## config.mk

```make
export PLATFORM = ihp-sg13g2
export DESIGN_NAME = tohost_monitor
export DESIGN_NICKNAME = d
export VERILOG_FILES = /design/src/rtl/tohost_pkg.sv /design/src/rtl/led_blinker.sv /design/src/rtl/tohost_monitor.sv
export SDC_FILE = /design/constraint.sdc
export NUM_CORES = 1
export LEC_CHECK = 0
export ABC_AREA = 1
export BUFFER_PORTS_ARGS = -buffer_cell sg13g2_buf_2
export CAP_MARGIN = 25
export CORE_MARGIN = 20
export CORE_UTILIZATION = 30
export DETAILED_ROUTE_END_ITERATION = 12
export HOLD_SLACK_MARGIN = 0.05
export MAX_ROUTING_LAYER = Metal4
export PLACE_DENSITY = 0.58
export SYNTH_ARGS = -nofsm -noshare
export SYNTH_HDL_FRONTEND = slang
export SYNTH_SLANG_ARGS = --single-unit
```

## constraint.sdc

```tcl
create_clock -name sysclk -period 1.93 [get_ports sysclk]
set_input_delay 0.2895 -clock sysclk [delete_from_list [all_inputs] [get_ports sysclk]]
set_output_delay 0.2895 -clock sysclk [all_outputs]
set_load 0.01 [all_outputs]
```

## src/rtl/tohost_pkg.sv

```systemverilog
// Shared types and constants for the tohost exit-code monitor.
package tohost_pkg;

  localparam logic [31:0] TOHOST_PASS_VALUE  = 32'd1;
  localparam logic [31:0] TOHOST_CLEAR_VALUE = 32'd0;
  localparam int unsigned FAIL_CODE_WIDTH    = 31;
  localparam int unsigned TOHOST_ODD_BIT     = 0;
  localparam int unsigned BLINK_PORT_WIDTH   = 4;

  // LED sequencer states; PASS is steady on, FAIL_* form the blink code.
  typedef enum logic [2:0] {
    ST_IDLE,
    ST_PASS,
    ST_FAIL_ON,
    ST_FAIL_OFF,
    ST_FAIL_GAP
  } tohost_state_e;

  typedef enum logic [1:0] {
    CLS_IGNORE,
    CLS_PASS,
    CLS_FAIL
  } tohost_class_e;

  // Decode a full-word tohost value: 0 is a clear, even is a host call, 1 passes, other odd fails.
  function automatic tohost_class_e classify(input logic [31:0] data);
    if (data == TOHOST_CLEAR_VALUE) return CLS_IGNORE;
    if (data == TOHOST_PASS_VALUE) return CLS_PASS;
    if (data[TOHOST_ODD_BIT]) return CLS_FAIL;
    return CLS_IGNORE;
  endfunction

  // Saturate a fail code to the blink limit.
  function automatic logic [BLINK_PORT_WIDTH-1:0] blink_target(
    input logic [FAIL_CODE_WIDTH-1:0] code,
    input logic [FAIL_CODE_WIDTH-1:0] cap
  );
    return (code > cap) ? BLINK_PORT_WIDTH'(cap) : BLINK_PORT_WIDTH'(code);
  endfunction

endpackage

```

## src/rtl/led_blinker.sv

```systemverilog
// LED sequencer: steady on for pass (count==0), repeating N-blink code for fail.
module led_blinker
  import tohost_pkg::*;
#(
  parameter int unsigned BLINK_CYCLES = 25000000,
  parameter int unsigned GAP_CYCLES   = 100000000,
  parameter int unsigned MAX_BLINKS   = 15
) (
  input  logic                        sysclk,
  input  logic                        rst,
  input  logic                        start,
  input  logic [BLINK_PORT_WIDTH-1:0] count,
  output logic                        led
);

  localparam int unsigned MAX_PHASE = (BLINK_CYCLES > GAP_CYCLES) ? BLINK_CYCLES : GAP_CYCLES;
  localparam int unsigned PW        = $clog2(MAX_PHASE) + 1;
  localparam int unsigned BW_RAW    = $clog2(MAX_BLINKS + 1);
  localparam int unsigned BW        = (BW_RAW > 4) ? BW_RAW : 4;
  localparam logic [PW-1:0] BLINK_LAST = PW'(BLINK_CYCLES - 1);
  localparam logic [PW-1:0] GAP_LAST   = PW'(GAP_CYCLES - 1);

  tohost_state_e state_q, state_d;
  logic [PW-1:0] phase_q, phase_d;
  logic [BW-1:0] blink_q, blink_d;
  logic [BW-1:0] target_q, target_d;
  logic          led_q, led_d;

  // Next-state, phase and blink-count sequencing.
  always_comb begin
    state_d  = state_q;
    phase_d  = phase_q + PW'(1);
    blink_d  = blink_q;
    target_d = target_q;
    case (state_q)
      ST_IDLE: begin
        phase_d = '0;
        if (start) begin
          target_d = BW'(count);
          state_d  = (count == '0) ? ST_PASS : ST_FAIL_ON;
        end
      end
      ST_PASS: phase_d = '0;
      ST_FAIL_ON: begin
        if (phase_q == BLINK_LAST) begin
          phase_d = '0;
          state_d = ST_FAIL_OFF;
        end
      end
      ST_FAIL_OFF: begin
        if (phase_q == BLINK_LAST) begin
          phase_d = '0;
          if ((blink_q + BW'(1)) < target_q) begin
            blink_d = blink_q + BW'(1);
            state_d = ST_FAIL_ON;
          end else begin
            state_d = ST_FAIL_GAP;
          end
        end
      end
      ST_FAIL_GAP: begin
        if (phase_q == GAP_LAST) begin
          phase_d = '0;
          blink_d = '0;
          state_d = ST_FAIL_ON;
        end
      end
      default: begin
        phase_d = '0;
        state_d = ST_IDLE;
      end
    endcase
    led_d = (state_d == ST_PASS) || (state_d == ST_FAIL_ON);
  end

  // State and output registers with synchronous reset.
  always_ff @(posedge sysclk) begin
    if (rst) begin
      state_q  <= ST_IDLE;
      phase_q  <= '0;
      blink_q  <= '0;
      target_q <= '0;
      led_q    <= 1'b0;
    end else begin
      state_q  <= state_d;
      phase_q  <= phase_d;
      blink_q  <= blink_d;
      target_q <= target_d;
      led_q    <= led_d;
    end
  end

  assign led = led_q;

endmodule

```

## src/rtl/tohost_monitor.sv

```systemverilog
// Snoops data-memory stores to tohost and latches the riscv-tests verdict.
// Optional macro TOHOST_CYCLE_COUNT_EN adds the reset-to-verdict cycle counter.
module tohost_monitor
  import tohost_pkg::*;
#(
  parameter int unsigned ADDR_WIDTH   = 16,
  parameter int unsigned TOHOST_ADDR  = 16384,
  parameter int unsigned BLINK_CYCLES = 25000000,
  parameter int unsigned GAP_CYCLES   = 100000000,
  parameter int unsigned MAX_BLINKS   = 15
) (
  input  logic                       sysclk,
  input  logic                       rst,
  input  logic                       mem_wr_en,
  input  logic [ADDR_WIDTH-1:0]      mem_wr_addr,
  input  logic [3:0]                 mem_wr_be,
  input  logic [31:0]                mem_wr_data,
  output logic                       done,
  output logic                       pass,
  output logic [FAIL_CODE_WIDTH-1:0] fail_code,
  output logic                       led,
  output logic [31:0]                done_cycles
);

  localparam logic [ADDR_WIDTH-1:0]      TOHOST_A  = ADDR_WIDTH'(TOHOST_ADDR);
  localparam int unsigned                CAP_INT   = (MAX_BLINKS > 15) ? 15 : MAX_BLINKS;
  localparam logic [FAIL_CODE_WIDTH-1:0] BLINK_CAP = FAIL_CODE_WIDTH'(CAP_INT);

  logic                       hit, capture;
  tohost_class_e              cls;
  logic                       done_q, done_d;
  logic                       pass_q, pass_d;
  logic [FAIL_CODE_WIDTH-1:0] code_q, code_d;
  logic [BLINK_PORT_WIDTH-1:0] blink_count;
  logic                       unused_addr_bits;

  assign unused_addr_bits = ^mem_wr_addr[1:0];

  // Full-word store to the tohost word, byte offset ignored.
  always_comb begin
    hit = mem_wr_en && (mem_wr_be == 4'b1111) &&
          (mem_wr_addr[ADDR_WIDTH-1:2] == TOHOST_A[ADDR_WIDTH-1:2]);
    cls = classify(mem_wr_data);
    capture = hit && !done_q && (cls != CLS_IGNORE);
  end

  // Verdict next-state; sticky once done.
  always_comb begin
    done_d = done_q;
    pass_d = pass_q;
    code_d = code_q;
    blink_count = '0;
    if (capture) begin
      done_d = 1'b1;
      if (cls == CLS_PASS) begin
        pass_d = 1'b1;
        code_d = '0;
      end else begin
        pass_d = 1'b0;
        code_d = mem_wr_data[31:1];
        blink_count = blink_target(mem_wr_data[31:1], BLINK_CAP);
      end
    end
  end

  // Verdict registers.
  always_ff @(posedge sysclk) begin
    if (rst) begin
      done_q <= 1'b0;
      pass_q <= 1'b0;
      code_q <= '0;
    end else begin
      done_q <= done_d;
      pass_q <= pass_d;
      code_q <= code_d;
    end
  end

  assign done      = done_q;
  assign pass      = pass_q;
  assign fail_code = code_q;

  led_blinker #(
    .BLINK_CYCLES (BLINK_CYCLES),
    .GAP_CYCLES   (GAP_CYCLES),
    .MAX_BLINKS   (MAX_BLINKS)
  ) u_blinker (
    .sysclk (sysclk),
    .rst    (rst),
    .start  (capture),
    .count  (blink_count),
    .led    (led)
  );

`ifdef TOHOST_CYCLE_COUNT_EN
  logic [31:0] cyc_q, cyc_d;
  logic [31:0] done_cycles_q, done_cycles_d;

  // Saturating run counter, frozen into done_cycles at capture.
  always_comb begin
    cyc_d         = cyc_q;
    done_cycles_d = done_cycles_q;
    if (!done_q && (cyc_q != 32'hFFFF_FFFF)) cyc_d = cyc_q + 32'd1;
    if (capture) done_cycles_d = cyc_q;
  end

  // Cycle counter registers.
  always_ff @(posedge sysclk) begin
    if (rst) begin
      cyc_q         <= '0;
      done_cycles_q <= '0;
    end else begin
      cyc_q         <= cyc_d;
      done_cycles_q <= done_cycles_d;
    end
  end

  assign done_cycles = done_cycles_q;
`else
  assign done_cycles = 32'd0;
`endif

endmodule

```

==> After elaboration in Yosys (flattened, before gate mapping) <==
Index checks and enable logic that the tools add are counted.
{ "totals": {"regBits": 73, "latch_bits": 0, "ramBits": 0, "mem_bits_ro": 0, "in_bits": 55, "output_inout_bits": 66, "elab_cells": 72, "n_memories": 0} }
{ "op_classes": {"addsub": 2, "n_mul": 0, "div_mod_pow": 0, "order_cmp": 2, "eq_ne": 15, "shifts": 0, "mux": 31, "bitwise_logic": 0, "n_reduce_logical": 14} }
{ "op_table": {"columns": ["op", "count"], "rows": [
  ["two-way mux 28 bit", 2],
  ["one-hot mux 28 bit (2 select lines)", 1],
  ["equality test 32 x 1 -> 1 bit, second input constant", 1],
  ["zero test 32 bit", 1],
  ["> comparator 31 x 4 -> 1 bit, second input constant", 1],
  ["two-way mux 31 bit", 1],
  ["adder 28 x 1 -> 28 bit, second input constant", 1],
  ["equality test 28 x 25 -> 1 bit, second input constant", 1],
  ["equality test 28 x 27 -> 1 bit, second input constant", 1],
  ["two-way mux 4 bit", 6],
  ["two-way mux 3 bit", 5],
  ["one-hot mux 3 bit (5 select lines)", 1],
  ["equality test 14 x 13 -> 1 bit, second input constant", 1],
  ["two-way mux 2 bit", 7],
  ["equality test 3 x 2 -> 1 bit, second input constant", 3],
  ["one-hot mux 4 bit (2 select lines)", 1],
  ["two-way mux 1 bit", 7],
  ["equality test 3 x 1 -> 1 bit, second input constant", 2],
  ["inequality test 2 x 1 -> 1 bit, second input constant", 3],
  ["adder 4 x 1 -> 4 bit, second input constant", 1],
  ["equality test 4 bit, second input constant", 1],
  ["logical AND 1 bit", 4],
  ["zero test 4 bit", 1],
  ["< comparator 4 bit", 1],
  ["9 further kinds", 10]
]} }

==> Depth between registers and ports, before layout <==
{ "depth": {"depth_word": 17, "mapped_depth": 14, "mapped_depth_nobuf": 13} }

==> Cells and area by module <==
A second synthesis with hierarchy kept.
{ "unflattened": {"cells_unflattened": 533, "area_unflattened_um2": 7645.9} }
{ "modules_own_cells": {"columns": ["mod", "instances", "cells_per_inst", "area_each_um2"], "rows": [
  ["tohost_monitor", 1, 279, 3884.6],
  ["led_blinker", 1, 254, 3761.3]
]} }

==> Least setup slack after synthesis <==
Ideal clock, no wire load.
{ "synth_path": {"path_kind": "register to register", "from": "register u_blinker.phase_q[0]", "to": "register u_blinker.phase_q[25]", "setup_time_ns": 0.118, "t_arrival_ns": 1.409, "t_required_ns": 1.812, "setup_slack_ns": 0.403, "stages_incl_launch_ff": 11, "n_path_buf": 0, "synth_period_minus_slack_ns": 1.527, "cell_sequence": "dfrbpq_1 nand3_1 nor3_2 nand4_1 nor3_2 nand4_1 nor3_2 inv_1 nor3_2 nor2_1 nor2_2"} }
{ "synth_between": {"elab_chain_len": 3} }
{ "synth_rtl": {"columns": ["item", "line_no", "rtl"], "rows": [
  ["start, declared", "led_blinker.sv:24", "logic [PW-1:0] phase_q, phase_d;"],
  ["start signal, assigned", "led_blinker.sv:86", "phase_q <= phase_d;"],
  ["adder 28 x 1 -> 28 bit (tied with other cells)", "led_blinker.sv:32", "phase_d = phase_q + PW'(1);"],
  ["two-way mux 28 bit, on equally long branches", "led_blinker.sv:45, led_blinker.sv:51, led_blinker.sv:62", null],
  ["one-hot mux 28 bit (2 select lines) (*)", "led_blinker.sv:35", "case (state_q)"]
]} }
Mark *: on every way between the ends. The rest lies on a longest branch, timed or not.
A chain may end at the register's enable or synchronous reset.

==> Final worst setup path <==
{ "layout_path": {"from": "register u_blinker.phase_q[0]", "to": "register u_blinker.phase_q[18]"} }
The elaborated chain is that of the path after synthesis.

==> impl_results.md <==
* Run status: finished, violations left
* Failing checks: fanout limit
* Tmin final at 1.85 ns
* Sink Count at 73
* Placed cell areas at 0.00830 sq mm
* Kind of start point of the critical path: flip-flop
* FP Rows at 39
* Core area at 0.0224 sq mm
* YS warnings at 1
* Deepest clock path buffer count at 2
* Filler cell count in the final layout at 1428
* Die W at 192 um
* GP Congestion at 0.733
* Leak at 863 nW
* Hold buffer count at CTS at 0
* Cells after synthesis at 488
* Util after Layout at 41.0%
* CP endpoint kind: flip-flop
* Seq cells post-synth at 73
* H-tree depth at 4
* CP required at 2.10 ns
* Via count at 3506
* Worst VDD drop at 0.0236 V
* Initial antenna violation count at 0
* Congestion Overflow GR at 0
* Min-delay worst type: input port to flip-flop
* HPWL Detailed at 12100 um
* Period utilization at 95.9%
* Worst skew pair latency at 0.30 ns
* Area delta synth->final at 32.2%
* Largest net degree at the start of global routing at 17
* Ratio of cells with drive above 1 in the final layout at 16.3%
* TritonCTS Buffers at 17
* GRT Util Overall at 7.76%
* Root Driver: buf_8
* Max Clock Skew at 0.00452 ns
* Detail Route Antenna Nets at 0
* Worst-Margin Slew at 0.274 ns
* Area of the multi-input gates at 0.00259 sq mm
* Slew HR at 89.1%
* Maximum fanout along the worst path at 5
* Cell area after synthesis at 0.00693 sq mm
* Total wire length at 14800 um
* Critical path class: flip-flop to flip-flop
* Cell variety after synth at 23
* Global-route wire length before repair at 23200 um
* Initial core utilization at 31.0%
* Tap Cells at 0
* Cell Pwr Density at 436 mW/mm^2
* Hold Fails Final Rpt at 0
* Antenna cells at 0
* Post-Syn Area per Cell at 14.2 sq um
* Post-synth top flop: dfrbpq_1
* Fin nets at 737
* Beginning of the worst hold path: mem_wr_data[5]
* CTS tree: built
* Die H at 192 um
* Total Die Area at 0.0369 sq mm
* Most frequent cells in the layout: 87 x inv_1, 87 x buf_2, 73 x tiehi, 72 x dfrbpq_1, 51 x nor2_1
* Routed length per instance at 21.5 um
* Vias in the first global route at 3772
* Num ports at 121
* Max-slew violations at 0
* Arr. time, crit path at 2.02 ns
* Sequential Area at 0.00358 sq mm
* Pwr Total at 3.99 mW
* First-pass DRT Iterations at 4
* Max Cap Viol at 0
* RR Startpoint: u_blinker.phase_q[0]
* PortBufs at 86
* Vias/cell at 5.10
* Fin Hold WS at 0.164 ns
* Register area share after synthesis at 51.6%
* Residual DRC at 0
* CTS clk-pin slew, worst paths at 0.03 ns
* Final Cell Area at 0.00916 sq mm
* Initial DRC Count at 105
* Fmax at 0.541 GHz
* Setup crit start: u_blinker.phase_q[0]
* Max-fanout violation count at 1
* Setup violations, final at 0
## sequential cells by signal, summed over array words and instances, names as in the netlist
register	count
done	1
u_blinker.phase_q	28
u_blinker.blink_q	4
pass	1
u_blinker.target_q	4
u_blinker.led	1
u_blinker.state_q	3
fail_code	31
## area by class of cell
type                    count  area share, %
repair buffers            116           11.1
clock inverters             7          0.416
flip-flops and latches     73           39.0
tie cells                 105           8.32
inverters                  80           4.75
clock buffers              17           8.18
multi-input cells         289           28.2
## final timing paths
check | end | slack [ns] | depth (start not counted)
worst max-delay path | u_blinker.phase_q[18] | 0.08 | 14
worst min-delay path | fail_code[4] | 0.16 | 3
worst max register to register | u_blinker.phase_q[18] | 0.08 | 14
worst min register to register | u_blinker.phase_q[0] | 0.28 | 1
## report_power, final
part           switching [mW]  total (mW)  internal [mW]
Combinational          0.0973       0.147         0.0498
Clock                   0.530        1.78           1.25
Sequential            0.00393        2.06           2.06
Total                   0.632        3.99           3.36
## cells by family after synthesis
kind of cell,count (synthesis),synth area share (%)
DFF,73,51.6
buffers and inverters,124,10.9
xor gates and xnor gates,5,1.05
AOI/OAI and AO/OA,89,11.8
other,2,0.209
and+or+nand+nor,195,24.5
## metal layers
| layer | global-route usage [%] | up-vias | wire length [um] |
|---|---|---|---|
| Metal5 | - | - | 0 |
| Metal1 | - | 1918 | - |
| Metal4 | 0 | 0 | 210 |
| Metal2 | 13.2 | 1549 | 7700 |
| Metal3 | 9.55 | 39 | 6890 |
## critical path, cell delays in order, from the launching register on
cell	delay, ns
dfrbpq_2	0.20
nand3_1	0.12
nor3_2	0.16
nand4_1	0.19
nor3_2	0.22
nand4_1	0.15
buf_2	0.12
buf_1	0.07
buf_1	0.07
buf_1	0.08
buf_1	0.07
buf_1	0.07
nor2_1	0.08
o21ai_1	0.07
a21oi_1	0.06
## per-stage QoR
step | setup TNS, ns | setup slack, ns | std cells
6_report | 0 | 0.0799 | 687
4_1_cts | 0 | 0.125 | 677
5_1_grt | -0.0809 | -0.0660 | 687
2_1_floorplan | 0 | 0.403 | 591
3_5_place_dp | 0 | 0.173 | 653
3_3_place_gp | 0 | 0.242 | 653
## synth_stat cells (10+ instances only)
cell type | number | area (sq um)
a21oi_1 | 48 | 435
buf_1 | 44 | 319
dfrbpq_1 | 73 | 3580
inv_1 | 80 | 435
nand2_1 | 40 | 290
nand3_1 | 22 | 200
nand4_1 | 13 | 142
nor2_1 | 51 | 370
nor3_1 | 30 | 272
nor4_1 | 10 | 109
o21ai_1 | 39 | 354
## repair_timing
| item | 4_1_cts | 5_1_grt |
|---|---|---|
| setup buffers | 0 | 10 |
| setup endpoints to repair | 0 | 9 |
| resized for setup | 0 | 1 |
Power figures use the tool's default switching activity.
